File: src/rtl/smc_qbus_arbiter.sv
// -----------------------------------------------------------------------------
// smc_qbus_arbiter
//   Two-requester arbiter and sequencer for the stepper-motor-controller Q-bus
//   register file. One request is granted at a time, either round-robin or with
//   fixed priority for requester 0. Each mapped access drives exactly one QSEL
//   cycle. Reads capture the registered QDATAOUT. Unmapped addresses are
//   answered with ERR and never reach the bus.
//
// Handshake: a request transfers on a cycle where Rn_VALID && Rn_READY.
//   The requester holds VALID with stable fields until READY. READY is
//   combinational, high only in IDLE and only for the granted requester.
//   The response is a single-cycle Rn_RVALID pulse with no backpressure.
//
// Ports
//   QCLK, QRESET            clock, synchronous active-high reset
//   R0_* / R1_*             request channel (VALID/READY/WRITE/ADDR/WDATA) and
//                           response (RVALID/RDATA/ERR) per requester
//   QSEL/QWRITE/QADDR/QDATAIN  register-file access, all zero outside ISSUE
//   QDATAOUT                register-file read data, valid the cycle after QSEL
// -----------------------------------------------------------------------------
module smc_qbus_arbiter #(
    parameter bit FIXED_PRIO = 1'b0
) (
    input  logic        QCLK,
    input  logic        QRESET,
    input  logic        R0_VALID,
    output logic        R0_READY,
    input  logic        R0_WRITE,
    input  logic [6:0]  R0_ADDR,
    input  logic [15:0] R0_WDATA,
    output logic        R0_RVALID,
    output logic [15:0] R0_RDATA,
    output logic        R0_ERR,
    input  logic        R1_VALID,
    output logic        R1_READY,
    input  logic        R1_WRITE,
    input  logic [6:0]  R1_ADDR,
    input  logic [15:0] R1_WDATA,
    output logic        R1_RVALID,
    output logic [15:0] R1_RDATA,
    output logic        R1_ERR,
    output logic        QSEL,
    output logic        QWRITE,
    output logic [6:0]  QADDR,
    output logic [15:0] QDATAIN,
    input  logic [15:0] QDATAOUT
);

    typedef enum logic [1:0] {
        S_IDLE  = 2'd0,
        S_ISSUE = 2'd1,
        S_CAPT  = 2'd2,
        S_RESP  = 2'd3
    } state_t;

    state_t      state;
    logic        lat_id;     // requester owning the access in flight
    logic        lat_write;
    logic        rr_last;    // id granted most recently; the other one wins a tie
    logic        gnt0;
    logic        gnt1;
    logic        sel_write;
    logic [6:0]  sel_addr;
    logic [15:0] sel_wdata;

    function automatic logic addr_mapped(input logic [6:0] a);
        logic m;
        m = 1'b0;
        if (a == 7'h00 || a == 7'h02 || a == 7'h03)
            m = 1'b1;
        else if (a >= 7'h10 && a <= 7'h1B)
            m = 1'b1;
        else if (a >= 7'h20 && a <= 7'h36 && !a[0])
            m = 1'b1;
        return m;
    endfunction

    // Grant is gated by reset so a VALID during reset never handshakes.
    always_comb begin
        gnt0 = 1'b0;
        gnt1 = 1'b0;
        if (state == S_IDLE && !QRESET) begin
            if (R0_VALID && R1_VALID) begin
                if (FIXED_PRIO || rr_last)
                    gnt0 = 1'b1;
                else
                    gnt1 = 1'b1;
            end else if (R0_VALID) begin
                gnt0 = 1'b1;
            end else if (R1_VALID) begin
                gnt1 = 1'b1;
            end
        end
    end

    assign R0_READY  = gnt0;
    assign R1_READY  = gnt1;
    assign sel_write = gnt1 ? R1_WRITE : R0_WRITE;
    assign sel_addr  = gnt1 ? R1_ADDR  : R0_ADDR;
    assign sel_wdata = gnt1 ? R1_WDATA : R0_WDATA;

    // Outputs are registered: each is set on the edge entering the state
    // in which it must be visible, and cleared by default otherwise.
    always_ff @(posedge QCLK) begin
        if (QRESET) begin
            state     <= S_IDLE;
            lat_id    <= 1'b0;
            lat_write <= 1'b0;
            rr_last   <= 1'b1;
            QSEL      <= 1'b0;
            QWRITE    <= 1'b0;
            QADDR     <= '0;
            QDATAIN   <= '0;
            R0_RVALID <= 1'b0;
            R0_RDATA  <= '0;
            R0_ERR    <= 1'b0;
            R1_RVALID <= 1'b0;
            R1_RDATA  <= '0;
            R1_ERR    <= 1'b0;
        end else begin
            QSEL      <= 1'b0;
            QWRITE    <= 1'b0;
            QADDR     <= '0;
            QDATAIN   <= '0;
            R0_RVALID <= 1'b0;
            R0_RDATA  <= '0;
            R0_ERR    <= 1'b0;
            R1_RVALID <= 1'b0;
            R1_RDATA  <= '0;
            R1_ERR    <= 1'b0;
            case (state)
                S_IDLE: begin
                    if (gnt0 || gnt1) begin
                        lat_id    <= gnt1;
                        lat_write <= sel_write;
                        rr_last   <= gnt1;
                        if (addr_mapped(sel_addr)) begin
                            state   <= S_ISSUE;
                            QSEL    <= 1'b1;
                            QWRITE  <= sel_write;
                            QADDR   <= sel_addr;
                            QDATAIN <= sel_wdata;
                        end else begin
                            // Unmapped: answer straight away, bus untouched.
                            state <= S_RESP;
                            if (gnt1) begin
                                R1_RVALID <= 1'b1;
                                R1_ERR    <= 1'b1;
                            end else begin
                                R0_RVALID <= 1'b1;
                                R0_ERR    <= 1'b1;
                            end
                        end
                    end
                end
                S_ISSUE: begin
                    if (lat_write) begin
                        state <= S_RESP;
                        if (lat_id) R1_RVALID <= 1'b1;
                        else        R0_RVALID <= 1'b1;
                    end else begin
                        state <= S_CAPT;
                    end
                end
                S_CAPT: begin
                    // QDATAOUT is valid now, one cycle after the read QSEL.
                    state <= S_RESP;
                    if (lat_id) begin
                        R1_RVALID <= 1'b1;
                        R1_RDATA  <= QDATAOUT;
                    end else begin
                        R0_RVALID <= 1'b1;
                        R0_RDATA  <= QDATAOUT;
                    end
                end
                S_RESP: begin
                    state <= S_IDLE;
                end
                default: begin
                    state <= S_IDLE;
                end
            endcase
        end
    end

endmodule

File: config.mk
export PLATFORM = ihp-sg13g2
export DESIGN_NAME = smc_qbus_arbiter
export DESIGN_NICKNAME = d
export VERILOG_FILES = /design/src/rtl/smc_qbus_arbiter.sv
export SDC_FILE = /design/constraint.sdc
export NUM_CORES = 1
export LEC_CHECK = 0
export BUFFER_PORTS_ARGS = -buffer_cell sg13g2_buf_4
export CAP_MARGIN = 20
export CORE_MARGIN = 24
export CORE_UTILIZATION = 52
export CTS_BUF_LIST = sg13g2_buf_2 sg13g2_buf_4 sg13g2_buf_8
export DETAILED_ROUTE_END_ITERATION = 16
export PLACE_DENSITY_LB_ADDON = 0.05
export SLEW_MARGIN = 40
export SYNTH_ARGS = -nofsm -noshare
export SYNTH_HDL_FRONTEND = slang
export SYNTH_SLANG_ARGS = --single-unit
File: constraint.sdc
create_clock -name QCLK -period 2.2 [get_ports QCLK]
set_input_delay 0.22 -clock QCLK [delete_from_list [all_inputs] [get_ports QCLK]]
set_output_delay 0.22 -clock QCLK [all_outputs]
set_load 0.01 [all_outputs]
==> results of run 1 <==
-- stage by stage --
step                std cells  utilization [%]  hold WS (ps)  cell area [µm²]
finish                    441            87.18         38.76             7403
global route              441            87.18         10.57             7403
CTS                       441            87.18         25.45             7403
detailed placement        410            81.67         349.8             6935
global placement          410            81.67         323.7             6935
floorplan                 274                -         303.5             5048
-- synthesized netlist by cell type, drive strengths merged --
cell type  instances  share of area (%)
and3               1               0.28
a22oi             24                5.7
nand3b             1               0.28
nand3              1               0.20
nor2              33                5.3
dfrbpq            66                 71
and2              34                6.7
nand2b             5               0.99
nor2b              1               0.20
tiehi              1               0.16
a21oi              6                1.2
o21ai              9                1.8
nor3               3               0.75
mux2               1               0.40
a21o               4                1.1
inv                4               0.59
nand2              2               0.32
tielo              1               0.16
a221oi             1               0.32
and4               1               0.32
buf               10                2.5
-- kinds of logic (layout without fill, tap and decap cells) --
kind of cell | count (synthesis) | after routing | synth area share, %
simple gates | 82 | 82 | 15.39
flops | 66 | 66 | 70.67
compound gates | 44 | 44 | 10.09
buf+inv | 14 | 181 | 3.133
other cells | 2 | 67 | 0.3173
mux | 1 | 1 | 0.3966
-- sequential cells by signal, indices dropped and copies added (netlist names) --
register / count
state: 2
R1_ERR: 1
R0_ERR: 1
R0_RDATA: 16
lat_write: 1
R1_RVALID: 1
QWRITE: 1
rr_last: 1
QDATAIN: 16
QADDR: 7
lat_id: 1
R0_RVALID: 1
QSEL: 1
R1_RDATA: 16
-- layer usage --
metal,up-vias,routed length [µm],track usage [%]
Metal1,1157,-,-
Metal2,950,7346,24.67
Metal4,0,338,0
Metal3,36,4797,12.09
Metal5,-,0,0
-- worst max-delay path: stages (launching register included) --
cell	delay (ps)
sg13g2_dfrbpq_1	230
sg13g2_nor2_2	110
sg13g2_nand3_1	240
sg13g2_inv_4	80
sg13g2_buf_1	130
sg13g2_buf_1	160
sg13g2_buf_1	190
sg13g2_buf_4	150
-- cell type report --
| class | count | share of cell area, % |
|---|---|---|
| clock inverters | 14 | 1.029 |
| clock buffers | 17 | 5.294 |
| inverters | 4 | 0.3676 |
| flip-flops and latches | 66 | 43.68 |
| repair buffers | 146 | 27.06 |
| tie cells | 67 | 6.569 |
| multi-input cells | 127 | 16.00 |
-- how the worst max path moves through the flow --
stage | slack [ps] | from | depth (start not counted) | end
floorplan | 1170 | state[0] | 8 | QADDR[3]
global placement | 630 | R0_VALID | 10 | R0_ERR
detailed placement | 540 | R0_VALID | 10 | R0_ERR
CTS | 350 | state[0] | 7 | R1_READY
global route | 220 | state[0] | 7 | R1_READY
finish | 370 | state[0] | 7 | R1_READY
-- power groups by stage --
stage / Sequential (mW) / Combinational [mW] / Clock [mW]
after floorplan: 1.71 / 0.0855 / 0
after global placement: 1.71 / 0.218 / 0
after detailed placement: 1.71 / 0.224 / 0
after CTS: 1.69 / 0.228 / 0.932
after global routing: 1.70 / 0.251 / 0.990
final: 1.69 / 0.231 / 0.917
==> results by group, run 1 <==
Run status
  – Status: finished with violations
  – Violated checks: fanout limit

Min path
  – Hold path cells: 2
  – Worst min-delay path class: input pin to flop
  – End point of the worst hold path: R1_RDATA[15]
  – Hold wc startpoint: QDATAOUT[15]

STA
  – Max-slew headroom at the worst pin: 90.35%
  – Clock period minus final worst setup slack: 1830 ps
  – Setup repair after global routing missed its margin: no
  – Slew at the pin closest to its max-slew limit: 241.9 ps
  – Final number of setup-violating endpoints: 0
  – Number of max-fanout violations in the final report: 1
  – Final clock skew: 2.946 ps
  – Final Hold Violating Endpoints: 0
  – Setup_tns: 0 ps
  – Period Utilization, post-route: 83.20%
  – Post-route setup slack: 369.5 ps
  – Achievable frequency: 546.3 MHz
  – Max-slew violation total from the final report: 0

Setup path
  – Number of cells on the worst reg-to-reg path: 9
  – Worst setup EP type: output port
  – End of the worst register-to-register path: R0_ERR
  – Type of the worst setup path: flop to output port
  – Type of origin of the critical path: flop
  – Slack of the worst reg-to-reg path: 580 ps
  – Data required time at the worst endpoint: 1980 ps
  – WP data arrival: 1610 ps
  – Critical R2R Launch: state[0]
  – CP max FO: 8

Global routing
  – Number of global-route vias before repair: 2224
  – GRT Overall Usage: 8.813%
  – Pin count of the biggest net entering global routing: 17
  – Initial antenna violation count: 0
  – Wire length of the first global-routing pass: 17.84 mm
  – GRT Residual Overflow: 0

Pwr
  – Part of the power in registers: 59.6%
  – Power dissipated by switching net loads: 470.3 µW
  – Total Power: 2.842 mW
  – Leakage component of the power: 137.8 nW
  – Maximum VDD drop: 2998 µV
  – Power per cell area: 383.9 nW/µm²
  – Clock share of power: 32.3%
  – Logic gate share of total power: 8.1%
  – P_int: 2.371 mW
  – Switching share of total power: 16.55%

Floorplanning
  – Area of the die: 20110 µm²
  – Tap cell count: 0
  – I/O pins: 131
  – Number of standard-cell rows in the floorplan: 24
  – Die span in x: 141.8 µm
  – Initial cell density of the core: 53.89%
  – Die Ht: 141.8 µm
  – Area of the core region: 8491 µm²

Finish
  – Flip-flop and latch area: 3233 µm²
  – Area growth syn-to-layout: 61.78%
  – Multi-input gate area in the final layout: 1185 µm²
  – Post-layout nets: 497
  – Count of inserted antenna diode cells: 0
  – Number of fillers in the final layout: 282
  – Commonest non-fill, non-tap cell in the layout: sg13g2_buf_4
  – Commonest cells after routing, fill and taps aside: 131 x sg13g2_buf_4, 66 x sg13g2_dfrbpq_1, 66 x sg13g2_tiehi
  – Fraction of layout instances using a drive strength above 1: 34.01%

Placed design
  – HPWL after DPL: 9.746 mm
  – Global placement routability congestion: 0.5658
  – Count of input and output buffers: 130
  – Placement Setup Slack: 543.7 ps

CTS
  – Maximum level of the CTS H-tree: 4
  – Number of buffers inserted during clock tree synthesis: 17
  – Skew-Pair Late Insertion Delay: 330 ps
  – Post-CTS setup repair buffer count: 0
  – Clock tree from TritonCTS: built
  – Clock-pin slew reported for the worst setup and hold paths after clock tree synthesis: 30 ps
  – Clk root buf: sg13g2_buf_4
  – Hold-fix buffer count after cts: 0
  – Clock sink total: 66
  – CTS resizes: 0
  – Max Root-Sink Buffers: 2

Detailed routing
  – Initial DRT Pass Iterations: 4
  – Total number of vias: 2143
  – Remaining antenna violation count after routing: 0
  – Avg Vias per Cell: 4.859
  – Total wire length: 12.48 mm
  – Post-route DRC violation count: 0
  – Detail-routed net length per standard cell: 28.30 µm
  – DRT iter0 DRCs: 215

Logic synthesis
  – Flops & latches, synth: 66
  – Number of warnings reported in the yosys synthesis log: 1
  – Gate Count Post-Synth: 209
  – Synthesized area per cell: 21.89 µm²
  – Distinct cell type count of the synthesized netlist: 27
  – Post-Syn Area: 4576 µm²
  – Portion of the post-synthesis area used by sequential elements: 70.67%

Run
  – Max capacitance violation total: 0
Note: power is estimated with default switching activity, not from simulation.
==> run 2: changes to the inputs <==
CORE_UTILIZATION = 48   (was 52)
clock period = 1.7 ns   (was 2.2 ns; I/O delays follow)
==> run 2 against run 1 <==
  * The flow still finishes with violations (fanout limit)
  * Hold slack got worse by 15 ps
  * Sequential power grew 30%
  * Routed wire length decreased by 4.2%
  * Register-to-register slack worse by 130 ps
  * Flip-flop and latch count is the same
  * Combinational power grew 41%
  * Critical path type unchanged
  * Largest power group unchanged
  * Highest routed layer unchanged
==> results by group, run 2 (same netlist as run 1, synthesis figures left out) <==
Floorplanning
  – Area of the core region: 9208 µm² (+8.4%)
  – Initial cell density of the core: 49.69% (-4.2 points)
  – Die Ht: 145.6 µm (+2.7%)
  – Tap cell count: 0 (unchanged)
  – I/O pins: 131 (unchanged)
  – Number of standard-cell rows in the floorplan: 25 (+4.2%)
  – Die span in x: 145.6 µm (+2.7%)
  – Area of the die: 21210 µm² (+5.5%)

Setup path
  – Delay contributed by the slowest stage of the critical path: 230 ps (about the same)
  – Worst setup EP type: output port
  – WP data arrival: 1380 ps (-230 ps)
  – Data required time at the worst endpoint: 1530 ps (-450 ps)
  – CP max FO: 7 (-1)
  – Start point of the critical path: state[0]
  – Critical R2R Launch: state[0]
  – Type of the worst setup path: flop to output port
  – Slowest library cell on the worst path: sg13g2_dfrbpq_1
  – Type of origin of the critical path: flop
  – Cell breakdown of the critical path: nor2_2 > nand3_1 > buf_4 > inv_4 > buf_1 > buf_1 > buf_4

Finish
  – Commonest non-fill, non-tap cell in the layout: sg13g2_buf_4
  – Fraction of layout instances using a drive strength above 1: 32.75% (-1.3 points)
  – Largest registers in the final layout: QDATAIN x16, R0_RDATA x16, R1_RDATA x16
  – Count of inserted antenna diode cells: 0 (unchanged)
  – Post-layout nets: 517 (+4.0%)
  – Number of fillers in the final layout: 318 (+13%)
  – Area growth syn-to-layout: 68.48%
  – Non-Filler Cell Area, Final: 7709 µm² (+4.1%)
  – Commonest cells after routing, fill and taps aside: 132 x sg13g2_buf_4, 66 x sg13g2_dfrbpq_1, 66 x sg13g2_tiehi
  – End-of-flow core utilization: 83.72% (-3.5 points)

CTS
  – Clock sink total: 66 (unchanged)
  – Clock-pin slew reported for the worst setup and hold paths after clock tree synthesis: 30 ps (about the same)
  – Number of buffers inserted during clock tree synthesis: 17 (unchanged)
  – Clock tree from TritonCTS: built
  – Clk root buf: sg13g2_buf_4
  – Max Root-Sink Buffers: 2 (unchanged)
  – Maximum level of the CTS H-tree: 4 (unchanged)
  – Skew-Pair Late Insertion Delay: 320 ps (about the same)
  – CTS resizes: 0 (unchanged)

Detailed routing
  – DRT iter0 DRCs: 99 (-54%)
  – Total wire length: 11.96 mm (-4.2%)
  – Avg Vias per Cell: 4.607 (-5.2%)
  – Post-route DRC violation count: 0 (unchanged)
  – Remaining antenna violation count after routing: 0 (unchanged)
  – Total number of vias: 2124 (-0.89%)
  – Initial DRT Pass Iterations: 4 (unchanged)
  – Detail-routed net length per standard cell: 25.95 µm (-8.3%)

STA
  – Final Hold Violating Endpoints: 0 (unchanged)
  – Achievable frequency: 645.2 MHz
  – Max-slew headroom at the worst pin: 87.99% (-2.4 points)
  – Final number of setup-violating endpoints: 0 (unchanged)
  – Clock period minus final worst setup slack: 1550 ps
  – Setup repair after global routing missed its margin: no
  – Setup_tns: 0 ps (unchanged)
  – Number of max-fanout violations in the final report: 1 (unchanged)
  – Post-route setup slack: 150.1 ps (-219.4 ps)
  – Final clock skew: 3.437 ps (+0.4918 ps)
  – Period Utilization, post-route: 91.17%
  – Max-slew violation total from the final report: 0 (unchanged)
  – Slew at the pin closest to its max-slew limit: 301.1 ps (+59.18 ps)

Placed design
  – Placement Setup Slack: 414.2 ps (-129.6 ps)
  – Global placement routability congestion: 0.5934 (+4.9%)
  – Count of input and output buffers: 130 (unchanged)
  – HPWL after DPL: 9.101 mm (-6.6%)
  – Post-DP Area: 6942 µm² (+0.10%)

Global routing
  – Initial antenna violation count: 0 (unchanged)
  – Number of global-route vias before repair: 2259 (+1.6%)
  – Wire length of the first global-routing pass: 17.38 mm (-2.6%)
  – GRT Residual Overflow: 0 (unchanged)
  – Pin count of the biggest net entering global routing: 17 (unchanged)
  – GRT Overall Usage: 7.847% (-0.97 points)

Pwr
  – Maximum VDD drop: 4807 µV (+60%)
  – Leakage component of the power: 172.8 nW (+25%)
  – Power per cell area: 479.8 nW/µm² (+25%)

Run
  – Max capacitance violation total: 0 (unchanged)

Run status
  – Violated checks: fanout limit
  – Status: finished with violations

Min path
  – Hold wc startpoint: R0_WDATA[7]
  – Worst min-delay path class: input pin to flop
[run 2: repair_timing]
action / 4_1_cts / 5_1_grt
setup buffers: 0 / 2
endpoints found under the setup margin: 0 / 1
endpoints found under the hold margin: 31 / 1
hold buffers: 16 / 1
[run 2: worst paths after layout]
check	end	slack (ps)	depth (start not counted)
worst min-delay path	QDATAIN[7]	20	3
worst min register to register	rr_last	340	2
worst max-delay path	R1_READY	150	7
worst max register to register	R0_RVALID	450	8
[run 2: cell type report]
cell class / instances / area [µm²] / share of cell area [%]
flip-flops and latches: 66 / 3233 / 41.94
repair buffers: 166 / 2310 / 29.96
multi-input cells: 127 / 1185 / 15.37
tie cells: 67 / 486.3 / 6.307
clock buffers: 17 / 391.9 / 5.084
clock inverters: 14 / 76.20 / 0.9885
inverters: 4 / 27.22 / 0.3530
[run 2: where the power goes]
group	internal, mW	total [mW]	switching, mW
Sequential	2.17	2.19	0.0188
Combinational	0.186	0.325	0.139
Clock	0.732	1.18	0.450
Total	3.09	3.70	0.608
[run 2: routing by layer]
metal	track usage (%)	wire length [µm]
Metal5	0	0
Metal4	0.04278	107
Metal2	20.58	6831
Metal3	11.79	5022
[run 2: metrics by stage]
step                      power [mW]  hold WS, ps  instances
after floorplan                2.328        256.5        274
after global placement         2.494        322.4        411
after detailed placement       2.503        323.3        411
after CTS                      3.702        9.652        458
after global routing           3.828        7.410        461
final                          3.699        23.69        461
[run 2: worst max-delay path: cells and delay by family, from the launching register on]
family	cells	cell delay [ps]
buffers and inverters	5	600
AND/OR/NAND/NOR	2	220
flip-flops	1	230
